===== src/rtl/ct_stream_ctrl_pkg.sv =====
// Shared sizes and state encoding for the ciphertext read-out sequencer.
// Word, depth and beat counts are derived from the code/field parameters.
package ct_stream_ctrl_pkg;

  localparam int N     = 47;
  localparam int M     = 79;
  localparam int DIGIT = 4;
  localparam int OUT_W = 32;

  localparam int WORD_W  = M * DIGIT;
  localparam int DEPTH   = (N + DIGIT - 1) / DIGIT;
  localparam int BEATS   = (WORD_W + OUT_W - 1) / OUT_W;
  localparam int SHREG_W = BEATS * OUT_W;
  localparam int ADDR_W  = $clog2(DEPTH);
  localparam int BCNT_W  = $clog2(BEATS);

  localparam logic [ADDR_W-1:0] LAST_WORD = ADDR_W'(DEPTH - 1);
  localparam logic [BCNT_W-1:0] LAST_BEAT = BCNT_W'(BEATS - 1);

  typedef enum logic [2:0] {
    ST_IDLE,
    ST_REQ,
    ST_RD,
    ST_CAP,
    ST_EMIT,
    ST_FIN
  } state_e;

endpackage


===== src/rtl/ct_stream_ctrl_word_serializer.sv =====
// Parallel-load word register that shifts out OUT_W-bit beats, LSB beat first.
// last_beat flags the final beat of the word so the controller can advance.
module ct_stream_ctrl_word_serializer
  import ct_stream_ctrl_pkg::*;
(
  input  logic              clk,
  input  logic              rst_b,
  input  logic              load,
  input  logic [WORD_W-1:0] load_data,
  input  logic              shift,
  output logic [OUT_W-1:0]  beat,
  output logic              last_beat
);

  logic [SHREG_W-1:0] shreg_q, shreg_d;
  logic [BCNT_W-1:0]  beat_cnt_q, beat_cnt_d;

  assign beat      = shreg_q[OUT_W-1:0];
  assign last_beat = (beat_cnt_q == LAST_BEAT);

  always_comb begin
    shreg_d    = shreg_q;
    beat_cnt_d = beat_cnt_q;
    if (load) begin
      shreg_d    = SHREG_W'(load_data);
      beat_cnt_d = '0;
    end else if (shift) begin
      shreg_d = shreg_q >> OUT_W;
      // Counter parks on the last beat; the controller reloads for the next word.
      if (!last_beat) beat_cnt_d = beat_cnt_q + 1'b1;
    end
  end

  always_ff @(posedge clk or posedge rst_b) begin
    if (rst_b) begin
      shreg_q    <= '0;
      beat_cnt_q <= '0;
    end else begin
      shreg_q    <= shreg_d;
      beat_cnt_q <= beat_cnt_d;
    end
  end

endmodule


===== src/rtl/ct_stream_ctrl.sv =====
// Ciphertext memory read-out sequencer: requests the shared ct port, reads
// each word in address order and streams it as valid/ready beats.
//
// state | meaning
// IDLE  | waiting for start
// REQ   | requesting the ct port, waiting for grant
// RD    | address driven, memory read in flight
// CAP   | read data captured into the serializer
// EMIT  | beats presented on the stream
// FIN   | one-cycle done pulse, return to IDLE
module ct_stream_ctrl
  import ct_stream_ctrl_pkg::*;
(
  input  logic              clk,
  input  logic              rst_b,
  input  logic              start,
  output logic              mem_req,
  input  logic              mem_gnt,
  output logic [ADDR_W-1:0] mem_addr,
  output logic              mem_rw,
  input  logic [WORD_W-1:0] mem_dout,
  output logic [OUT_W-1:0]  data_out,
  output logic              data_valid,
  input  logic              data_ready,
  output logic              busy,
  output logic              done
);

  state_e            state_q, state_d;
  logic [ADDR_W-1:0] word_idx_q, word_idx_d;
  logic              ser_load;
  logic              ser_shift;
  logic              last_beat;

  ct_stream_ctrl_word_serializer u_ser (
    .clk       (clk),
    .rst_b     (rst_b),
    .load      (ser_load),
    .load_data (mem_dout),
    .shift     (ser_shift),
    .beat      (data_out),
    .last_beat (last_beat)
  );

  assign mem_rw = 1'b0;
  assign busy   = (state_q != ST_IDLE);

  always_comb begin
    state_d    = state_q;
    word_idx_d = word_idx_q;
    mem_req    = 1'b0;
    mem_addr   = '0;
    data_valid = 1'b0;
    ser_load   = 1'b0;
    ser_shift  = 1'b0;
    done       = 1'b0;
    case (state_q)
      ST_IDLE: begin
        word_idx_d = '0;
        if (start) state_d = ST_REQ;
      end
      ST_REQ: begin
        mem_req = 1'b1;
        if (mem_gnt) state_d = ST_RD;
      end
      ST_RD: begin
        mem_req  = 1'b1;
        mem_addr = word_idx_q;
        state_d  = ST_CAP;
      end
      ST_CAP: begin
        mem_req  = 1'b1;
        mem_addr = word_idx_q;
        ser_load = 1'b1;
        state_d  = ST_EMIT;
      end
      ST_EMIT: begin
        mem_req    = 1'b1;
        data_valid = 1'b1;
        if (data_ready) begin
          ser_shift = 1'b1;
          if (last_beat) begin
            if (word_idx_q == LAST_WORD) begin
              state_d = ST_FIN;
            end else begin
              word_idx_d = word_idx_q + 1'b1;
              // Grant is re-sampled only at word boundaries.
              state_d    = mem_gnt ? ST_RD : ST_REQ;
            end
          end
        end
      end
      ST_FIN: begin
        done       = 1'b1;
        word_idx_d = '0;
        state_d    = ST_IDLE;
      end
      default: state_d = ST_IDLE;
    endcase
  end

  always_ff @(posedge clk or posedge rst_b) begin
    if (rst_b) begin
      state_q    <= ST_IDLE;
      word_idx_q <= '0;
    end else begin
      state_q    <= state_d;
      word_idx_q <= word_idx_d;
    end
  end

endmodule


===== config.mk =====
export PLATFORM = ihp-sg13g2
export DESIGN_NAME = ct_stream_ctrl
export DESIGN_NICKNAME = d
export VERILOG_FILES = /design/src/rtl/ct_stream_ctrl_pkg.sv /design/src/rtl/ct_stream_ctrl_word_serializer.sv /design/src/rtl/ct_stream_ctrl.sv
export SDC_FILE = /design/constraint.sdc
export NUM_CORES = 1
export LEC_CHECK = 0
export ABC_AREA = 1
export BUFFER_PORTS_ARGS = -buffer_cell sg13g2_buf_2
export CORE_ASPECT_RATIO = 1.4
export CORE_MARGIN = 20
export CORE_UTILIZATION = 30
export CTS_CLUSTER_DIAMETER = 80
export CTS_CLUSTER_SIZE = 5
export DETAILED_ROUTE_END_ITERATION = 10
export PLACE_DENSITY_LB_ADDON = 0.25
export SYNTH_ARGS = -nofsm -noshare
export SYNTH_HDL_FRONTEND = slang
export SYNTH_SLANG_ARGS = --single-unit

===== constraint.sdc =====
create_clock -name clk -period 14.7 [get_ports clk]
set_input_delay 1.47 -clock clk [delete_from_list [all_inputs] [get_ports clk]]
set_output_delay 1.47 -clock clk [all_outputs]
set_load 0.005 [all_outputs]

# Yosys cells after proc, flatten, opt, wreduce, memory -nomap -nowiden
# Index checks and enable logic that the tools add are counted.
[totals] elab_cells=52 output_inout_bits=41 regBits=331 inputBits=321
[op_classes] add_sub_neg=2 eq_ne=13 n_mux=23 n_reduce_logical=10
[ops] op="320-bit two-way mux" count=2
[ops] op="4-bit two-way mux" count=7
[ops] op="3-bit two-way mux" count=5
[ops] op="3-bit case mux with 5 select lines" count=1
[ops] op="2-bit != test (second input constant)" count=5
[ops] op="4-bit by 1-bit adder with 4-bit output (second input constant)" count=2
[ops] op="4-bit == test (second input constant)" count=2
[ops] op="4-bit case mux with 2 select lines" count=1
[ops] op="4-bit AND reduction" count=2
[ops] op="3-bit by 2-bit == test with 1-bit output (second input constant)" count=2
[ops] op="3-bit == test (second input constant)" count=2
[ops] op="1-bit two-way mux" count=6
[ops] op="2-bit nonzero test" count=2
[ops] op="2-bit OR reduction" count=2
[ops] op="4-bit OR reduction" count=1
[ops] op="3-bit by 1-bit == test with 1-bit output (second input constant)" count=1
[ops] op="3-bit zero test" count=1
[ops] op="3-bit nonzero test" count=1
[ops] op="2-bit two-way mux" count=1
[ops] op="2-bit by 1-bit != test with 1-bit output (second input constant)" count=1
[ops] op="2-bit AND reduction" count=1

# Depth between registers and ports, before layout
# Gate-level depths: netlist of run 1.
[depth] word_depth=5 mapped_depth=11 depth_no_buf=8

# Hierarchy
# Synthesis of run 1 repeated with hierarchy kept, for this count alone.
[hier_totals] hier_cells=1797 hier_area_um2=28536.6
[modules_own_cells] module="ct_stream_ctrl_word_serializer" area_each_um2=27607.6 cells_per_inst=1716 n_inst=1
[modules_own_cells] module="ct_stream_ctrl" area_each_um2=929.0 cells_per_inst=81 n_inst=1

# Least setup slack after synthesis of run 1
# OpenSTA, ideal clock, no wires.
[synth_path] path_kind="input to register" start="in data_ready" end="reg u_ser.shreg_q[126]" required_time_ps=14576 arrival_time_ps=1949 setup_slack_ps=12627 stages=7 setup_time_ps=124 path_buffers=3 cell_sequence="nand2_2 nand2_2 buf_8 buf_16 buf_16 nor2_1 a21oi_2"
[synth_between] elab_chain_cells=3
[synth_rtl] item="from (decl)" line_no="ct_stream_ctrl.sv:24" source="input logic data_ready,"
[synth_rtl] item="1-bit two-way mux" line_no="ct_stream_ctrl.sv:80" source="if (data_ready) begin"
[synth_rtl] item="1-bit two-way mux" line_no="ct_stream_ctrl.sv:57" source="case (state_q)"
[synth_rtl] item="2-bit nonzero test (no line)"
[synth_rtl] item="to (signal assigned)" line_no="ct_stream_ctrl_word_serializer.sv:39" source="shreg_q <= shreg_d;"
[synth_rtl] item="to (decl)" line_no="ct_stream_ctrl_word_serializer.sv:15" source="logic [SHREG_W-1:0] shreg_q, shreg_d;"
# No other way between the ends.
# A chain may end at the register's enable or synchronous reset.

# Worst setup path after layout of run 1
[layout_path] start="in data_ready" end="reg u_ser.shreg_q[78]"
# Same word-level chain as after synthesis.

==> results_dict.tcl, run 1 <==
set metrics [dict create \
    drv_fanout 1 \
    core_area_mm2 0.108 \
    clkTransAtPathRegs_ns 0.02 \
    max_freq_mhz 297 \
    fin_skew_ns 0.00836 \
    antenna-diode-count 0 \
    synth_cell_types 23 \
    antenna_found_initial 0 \
    drive_above_1_share_pct 39.5 \
    wl_per_cell_um 31.2 \
    finalWirelength_um 74200 \
    endpoint_kind "register" \
    r2r-start "state_q[1]" \
    synth_top_area_cell "dfrbpq_1" \
    cts_root_buf "buf_16" \
    ios 362 \
    setup_viol 0 \
    crit_path_start "data_ready" \
    row_count 102 \
    overflow 0 \
    cts_max_level 4 \
    dieArea_mm2 0.138 \
    dp_slack_ns 10.93 \
    worst-setup-path-type "in2reg" \
    synth.area.top_cells "dfrbpq_1 49%, a21oi_2 13%, o21ai_1 8.8%" \
    synth_seq_cells 327 \
    nWellTaps 0 \
    final_util_pct 36.2 \
    violations "fanout limit" \
    grt_pass1_vias 14895 \
    setup_tns_ns 0 \
    ant_nets 0 \
    hp-start "u_ser.shreg_q[64]" \
    grt_pass1_wl_um 109000 \
    rsz0062_at_grt "false" \
    setup_ws_ns 11.34 \
    netlist_instances 1835 \
    post-synth-top-count-cell "dfrbpq_1" \
    hold_path_class "reg2reg" \
    vias 13595 \
    syn_nets 2156 \
    start_util_pct 30.5 \
    yosys-top-cells-count "327 x dfrbpq_1, 318 x o21ai_1, 284 x a21oi_2" \
    max_slew.worst_pin.slew_ns 0.298 \
    die_width_um 320 \
    status "complete, but fails checks" \
    drcViolationCount 0 \
    hold_buffers 0 \
    fin_hold_ws_ns 0.296 \
    grt_usage_pct 6.98 \
    drt_iter0_markers 492 \
    grt_max_degree 17 \
    cts_resized 0 \
    synth_area_mm2 0.0329 \
    synth.avg_cell_area_um2 17.9 \
    cts_tree "built" \
    fin_crit_ns 3.36 \
    cts_buffers 84 \
    nets 2681 \
    cts_setup_buffers 0 \
    place_congestion 0.592 \
    period_share_pct 22.9 \
    powerDensity_mw_per_mm2 111 \
    max_slew_margin_pct 88.1 \
    crit_required_ns 14.90 \
    via_per_inst 5.72 \
    seq_area_frac_synth_pct 48.7 \
    cts.sinks 327 \
    total_power_mw 4.32 \
    yosysWarnings 1 \
    p_leak_nw 4580 \
    area_growth_pct 18.7 \
    drtPass1Iterations 4 \
    numPortBuffers 360 \
    critPathMaxFanout 8 \
    vdd_drop_max_v 0.00197 \
    crit_path_start_kind "input port" \
    die-height_um 432 \
    clk_path_buf_depth 3 \
    post-dp-hpwl_um 60600 \
    maxCapViolations 0 \
    arrival_ns 3.56 \
    clkLatencyLatePin_ns 0.32 \
    maxSlewViolCount 0 \
    synth_top_area_share_pct 48.7 \
    synth-main-ff-cell "dfrbpq_1" \
    finalHoldViolCount 0 \
]
[stage by stage]
stage | std cells | instance area, um2
final | 2376 | 39000
after global routing | 2376 | 39000
after CTS | 2376 | 39000
after detailed placement | 2274 | 34600
after global placement | 2274 | 34600
after floorplan | 1835 | 32900
[cell type report]
cell class,count,area [um2]
Fill cell,6913,68700
Sequential cell,327,16000
Multi-Input combinational cell,1290,13200
Timing Repair Buffer,608,5070
Clock buffer,98,4420
Inverter,48,265
Clock inverter,4,23.6
Tie cell,1,7.26
[registers in the layout, summed over array words and instances (netlist names)]
name              count
u_ser.beat_cnt_q      4
u_ser.shreg_q       316
word_idx_q            4
state_q               3
[cells by family after synthesis]
kind of cell / count (synthesis) / share of synthesized area, %
buffers and inverters: 217 / 11.0
and+or+nand+nor: 683 / 18.8
AOI/OAI and AO/OA: 606 / 21.4
DFF: 327 / 48.7
other: 1 / 0.0221
xor gates and xnor gates: 1 / 0.0442
[power by group]
group / switching [mW] / internal (mW)
Clock: 0.359 / 0.960
Combinational: 0.714 / 0.462
Sequential: 0.138 / 1.68
Total: 1.21 / 3.10
[final timing paths]
| path | endpoint | slack [ns] | cells after the start |
|---|---|---|---|
| hold / removal | u_ser.shreg_q[64] | 0.30 | 2 |
| max in group asynchronous | u_ser.shreg_q[287] | 11.65 | 8 |
| min in group asynchronous | u_ser.shreg_q[5] | 1.55 | 2 |
| setup / recovery | u_ser.shreg_q[78] | 11.34 | 13 |
| hold reg to reg | u_ser.shreg_q[64] | 0.30 | 2 |
| setup reg to reg | u_ser.shreg_q[78] | 11.88 | 14 |
[layer usage]
layer / track usage, % / up-vias / routed length [um]
Metal5: 0 / - / 0
Metal1: - / 7381 / -
Metal4: 0 / 0 / 377
Metal2: 15.1 / 6145 / 35700
Metal3: 12.9 / 69 / 38200
[critical path, cell delays in order]
cell and delay (ns):
buf_2 0.07, nand2_2 0.08, nand2_2 0.13, buf_1 0.17
buf_1 0.20, buf_1 0.18, buf_1 0.20, buf_1 0.21
buf_1 0.23, buf_1 0.24, buf_1 0.26, nor2_2 0.07
a21oi_2 0.06
[placed cells by master (no fill, tap or decap), drive strengths merged]
cell,count
nand2b,252
buf,706
nand2,106
nand3,10
dfrbpq,327
a21oi,288
inv,52
nor2b,4
o21ai,318
nand3b,2
nor3,4
nor2,305
xnor2,1
tielo,1
No activity file was read; power rests on OpenSTA's default activity.
==> run 2, diff against run 1 <==
==> constraint.sdc (replaced) <==
create_clock -name clk -period 2.78 [get_ports clk]
set_input_delay 0.278 -clock clk [delete_from_list [all_inputs] [get_ports clk]]
set_output_delay 0.278 -clock clk [all_outputs]
set_load 0.005 [all_outputs]
==> run 2 against run 1 <==
  * The flow still finishes with violations (fanout limit)
  * Flip-flop and latch count did not move
  * First-iteration DRC count grew 4.9%
  * Count of clock-buffer cells in the layout fell by 1
  * Combinational power rose to 5.3 times the previous value
  * Hold slack got worse by 0.17 ns
  * Power grew to 5.3 times the previous value
  * Cell area grew 0.39%
  * Core utilization rose by 0.14 points
  * Via count grew 0.68%
  * Largest cell class unchanged
  * Highest routed layer unchanged
==> results_dict.tcl, run 2 (same netlist as run 1, synthesis figures left out) <==
set metrics [dict create \
    status "complete, but fails checks" \
    violations "fanout limit" \
    powerDensity_mw_per_mm2 584 \
    mostFrequentLayoutCells "371 x buf_2, 327 x dfrbpq_1, 318 x o21ai_1, 284 x a21oi_2, 252 x nand2b_1" \
    maxSlewViolCount 0 \
    drt_iter0_markers 516 \
    dieArea_mm2 0.138 \
    cts_max_level 4 \
    setup_ws_ns 0.925 \
    place_congestion 0.593 \
    max_slew.worst_pin.slew_ns 0.254 \
    post-dp-hpwl_um 60700 \
    hold_path_class "in2reg" \
    fin_crit_ns 1.85 \
    crit_path_max_incr_delay_ns 0.22 \
    max_slew_margin_pct 89.9 \
    fin_skew_ns 0.00876 \
    core_area_mm2 0.108 \
    cts_setup_buffers 0 \
    clkTransAtPathRegs_ns 0.02 \
    cpMostUsedCell "buf_1" \
    cts_root_buf "buf_16" \
    placed_area_mm2 0.0348 \
    worst-setup-path-type "reg2reg" \
    crit_path_top_delay_cell "dfrbpq_1" \
    top_register "u_ser.shreg_q" \
    setup_viol 0 \
    maxCapViolations 0 \
    metal4_length_um 652 \
    drcViolationCount 0 \
    grt_pass1_vias 14917 \
    crit_family "buffers and inverters" \
    cts_resized 0 \
    drtPass1Iterations 4 \
    seq_area_mm2 0.0160 \
    antenna_found_initial 0 \
    vias 13688 \
    nWellTaps 0 \
    fin_hold_ws_ns 0.127 \
    final_util_pct 36.4 \
    clkLatencyLatePin_ns 0.32 \
    finish.instance_area_mm2 0.0392 \
    final_common_cell "buf_2" \
    total_power_mw 22.9 \
    nets 2695 \
    ant_nets 0 \
    die-height_um 432 \
    p_leak_nw 4570 \
    clk_path_buf_depth 3 \
    cts_buffers 83 \
    antenna-diode-count 0 \
    arrival_ns 2.06 \
    cts_tree "built" \
    crit_chain "inv_1 > nor2_1 > nand2_1 > buf_8 > buf_1 > buf_1 > buf_1 > buf_1 > buf_1 > nand2b_1 > o21ai_1 > a21oi_2" \
    largest_reg_flops 316 \
    grt_usage_pct 7.01 \
    start_util_pct 30.5 \
    row_count 102 \
    wl_per_cell_um 31.4 \
    period_share_pct 66.7 \
    hold_buffers 0 \
    crit_path_start_kind "register" \
    grt_max_degree 17 \
    reg.largest.list "u_ser.shreg_q x316, u_ser.beat_cnt_q x4, word_idx_q x4" \
    via_per_inst 5.73 \
    fillers 6882 \
    wl_metal3_um 38500 \
    crit_required_ns 2.98 \
    numPortBuffers 360 \
    endpoint_kind "register" \
    overflow 0 \
    dpl.cell_count 2289 \
    critical_path_buf_inv_count 7 \
    fin_cells 2389 \
    cts.sinks 327 \
    finalHoldViolCount 0 \
    setup_tns_ns 0 \
    highest_layer "Metal4" \
    die_width_um 320 \
    grt_pass1_wl_um 109000 \
    multi_input_area_mm2 0.0132 \
    drv_fanout 1 \
    critPathMaxFanout 8 \
    ios 362 \
    area_growth_pct 19.2 \
    vdd_drop_max_v 0.00711 \
    finalWirelength_um 75000 \
    dp_slack_ns 0.874 \
    max_freq_mhz 539 \
    drive_above_1_share_pct 39.8 \
    rsz0062_at_grt "false" \
    metal2_length_um 35800 \
]
[run 2: changes by cell type in the layout (fill, tap and decap cells not counted), sizes merged]
cell,change
inv,-1
buf,+14
[run 2: final timing paths]
path	start	to	slack (ns)	depth (start not counted)
min	mem_dout[309]	u_ser.shreg_q[309]	0.13	3
min in group asynchronous	rst_b	u_ser.shreg_q[233]	0.22	2
min reg2reg	u_ser.shreg_q[87]	u_ser.shreg_q[87]	0.30	2
max in group asynchronous	rst_b	u_ser.shreg_q[33]	1.69	6
max	state_q[1]	u_ser.shreg_q[16]	0.93	12
max reg2reg	state_q[1]	u_ser.shreg_q[16]	0.93	12
[run 2: layout make-up]
| cell class | instances | share of cell area (%) |
|---|---|---|
| clock buffers | 97 | 11.2 |
| clock inverters | 3 | 0.0417 |
| multi-input cells | 1290 | 33.8 |
| flip-flops and latches | 327 | 40.9 |
| repair buffers | 623 | 13.4 |
| tie cells | 1 | 0.0185 |
| inverters | 48 | 0.690 |
[run 2: worst reg2reg max path, stage by stage, from the launching register on]
cell and delay, ns:
dfrbpq_1 0.22, inv_1 0.07, nor2_1 0.05, nand2_1 0.08, buf_8 0.12, buf_1 0.17
buf_1 0.21, buf_1 0.20, buf_1 0.17, buf_1 0.19, nand2b_1 0.09, o21ai_1 0.06
a21oi_2 0.07
[run 2: layer usage]
metal / vias to the layer above / GRT usage [%]
Metal2: 6181 / 15.2
Metal5: - / 0
Metal1: 7411 / -
Metal4: 0 / 0
Metal3: 96 / 13.0
[run 2: where the power goes]
part | switching (mW) | internal (mW)
clock network | 1.93 | 5.05
logic | 3.75 | 2.50
registers | 0.755 | 8.88
==> run 3, diff against run 2 <==
==> constraint.sdc (replaced) <==
create_clock -name clk -period 1.6 [get_ports clk]
set_input_delay 0.16 -clock clk [delete_from_list [all_inputs] [get_ports clk]]
set_output_delay 0.16 -clock clk [all_outputs]
set_load 0.005 [all_outputs]
==> run 3 against run 2 <==
  * The run still ends with fanout limit unresolved
  * Non-clock buffer count up 68
  * Critical endpoint is now u_ser.shreg_q[264]
  * Sequential share of layout area fell by 1.3 points
  * Die area did not move
  * Largest cell class unchanged
  * Register-to-register slack lost 0.78 ns
  * Via count is 1.0% higher
  * First-iteration DRC count shrank 17%
  * Count of clock-buffer cells in the layout is 1 higher
  * Highest routed layer is now Metal5
==> results_dict.tcl, run 3 (same netlist as run 1, synthesis figures left out) <==
set metrics [dict create \
    status "complete, but fails checks" \
    violations "fanout limit" \
    crit_required_ns 1.80 \
    final_common_cell "buf_2" \
    r2r-start "state_q[1]" \
    arrival_ns 1.65 \
    busiest_layer "Metal2" \
    crit_path_max_incr_delay_ns 0.23 \
    hold_depth 3 \
    fin_cells 2459 \
    clk_path_buf_depth 3 \
    fin_crit_ns 1.46 \
    total_power_mw 40.5 \
    vias 13827 \
    crit_path_start_kind "register" \
    cts.sinks 327 \
    antenna_found_initial 0 \
    clkTransAtPathRegs_ns 0.02 \
    grt_pass1_wl_um 109000 \
    period_share_pct 91.0 \
    cpMostUsedCell "buf_1" \
    metal2_usage_pct 15.3 \
    critical_path_buf_inv_count 6 \
    p_leak_nw 4520 \
    maxSlewViolCount 0 \
    rsz0062_at_grt "false" \
    antenna-diode-count 0 \
    die_width_um 320 \
    hp-start "mem_dout[289]" \
    crit_path_top_delay_cell "dfrbpq_1" \
    die-height_um 432 \
    wl_metal3_um 38100 \
    grt_max_degree 17 \
    worst-setup-path-type "reg2reg" \
    critPathMaxFanout 8 \
    clkLatencyLatePin_ns 0.33 \
    ios 362 \
    crit_family "buffers and inverters" \
    top_register "u_ser.shreg_q" \
    drtPass1Iterations 4 \
    endpoint_kind "register" \
    fillers 6789 \
    drv_fanout 1 \
    dieArea_mm2 0.138 \
    dpl.cell_count 2326 \
    max_slew.worst_pin.slew_ns 0.270 \
    grt_pass1_vias 14864 \
    core_area_mm2 0.108 \
    grt_use_metal4_pct 0 \
    r2r_cells 10 \
    metal2_length_um 36500 \
    overflow 0 \
    wl_per_cell_um 30.5 \
    maxCapViolations 0 \
    max_slew_margin_pct 89.2 \
    ant_nets 0 \
    reg.largest.list "u_ser.shreg_q x316, u_ser.beat_cnt_q x4, word_idx_q x4" \
    hold_path_class "in2reg" \
    finalWirelength_um 74900 \
    row_count 102 \
    cts_root_buf "buf_16" \
    cts_max_level 4 \
    post-dp-hpwl_um 60900 \
    area_growth_pct 23.2 \
    drcViolationCount 0 \
    drive_above_1_share_pct 42.3 \
    fin_skew_ns 0.00556 \
    largest_reg_flops 316 \
    nets 2764 \
    setup_viol 0 \
    cts_buffers 84 \
    r2r_end "u_ser.shreg_q[264]" \
    drt_iter0_markers 426 \
    vdd_drop_max_v 0.0218 \
    use_metal3_pct 12.8 \
    metal4_length_um 333 \
    mostFrequentLayoutCells "420 x buf_2, 327 x dfrbpq_1, 318 x o21ai_1, 284 x a21oi_2, 252 x nand2b_1" \
    numPortBuffers 360 \
    nWellTaps 0 \
    setup_tns_ns 0 \
    place_congestion 0.595 \
    crit_chain "inv_1 > nor2_1 > nand2_2 > buf_4 > buf_8 > buf_1 > buf_1 > buf_1 > o21ai_1 > a21oi_2" \
    reg2reg_slack_ns 0.14 \
    grt_usage_pct 6.99 \
    cts_tree "built" \
    powerDensity_mw_per_mm2 999 \
    max_freq_mhz 687 \
    finalHoldViolCount 0 \
    cts_setup_buffers 0 \
    start_util_pct 30.5 \
    via_per_inst 5.62 \
    holdPathEnd "u_ser.shreg_q[289]" \
]
==> run 3: metrics by stage <==
stage | area, um2 | util [%] | hold slack [ns] | setup slack (ns)
after floorplan | 32900 | - | 0.259 | 0.517
after CTS | 40500 | 37.6 | 0.0100 | 0.0837
after detailed placement | 35500 | 33.0 | 0.292 | 0.0868
after global routing | 40500 | 37.6 | 0.000772 | 0.00325
after global placement | 35500 | 33.0 | 0.291 | 0.183
final | 40500 | 37.6 | 0.0484 | 0.145
==> run 3: worst max-delay path by stage <==
stage	to	start	slack, ns	depth (start not counted)
3_3_place_gp	u_ser.shreg_q[264]	state_q[1]	0.18	9
3_5_place_dp	u_ser.shreg_q[264]	state_q[1]	0.09	10
5_1_grt	u_ser.shreg_q[168]	state_q[1]	0.003	10
6_report	u_ser.shreg_q[264]	state_q[1]	0.14	10
2_1_floorplan	state_q[0]	rst_b	0.52	1
4_1_cts	u_ser.shreg_q[264]	state_q[1]	0.08	10
==> run 3: worst min-delay path: stages <==
cell and delay, ns:
buf_2 0.06, nand2_1 0.05, o21ai_1 0.05
==> run 3: what timing repair did <==
| action | 4_1_cts | 5_1_grt |
|---|---|---|
| resized for setup | 0 | 1 |
| setup endpoints to repair | 0 | 8 |
| endpoints found under the hold margin | 31 | 0 |
| hold buffers | 31 | 0 |
==> run 3: final cells by class <==
type / instances / area, um2 / share of cell area (%)
Sequential cell: 327 / 16000 / 39.5
Multi-Input combinational cell: 1290 / 13200 / 32.7
Timing Repair Buffer: 691 / 6530 / 16.1
Clock buffer: 98 / 4420 / 10.9
Inverter: 48 / 278 / 0.685
Clock inverter: 4 / 23.6 / 0.0582
Tie cell: 1 / 7.26 / 0.0179
==> run 3: power breakdown <==
| part | internal, mW | switching [mW] |
|---|---|---|
| logic | 4.96 | 6.61 |
| clock network | 8.82 | 3.34 |
| registers | 15.4 | 1.30 |
==> run 3: layer usage <==
| metal | share of wire [%] | vias to the layer above |
|---|---|---|
| Metal1 | - | 7544 |
| Metal2 | 49 | 6179 |
| Metal3 | 51 | 98 |
| Metal4 | 0.44 | 6 |
| Metal5 | 0.019 | - |
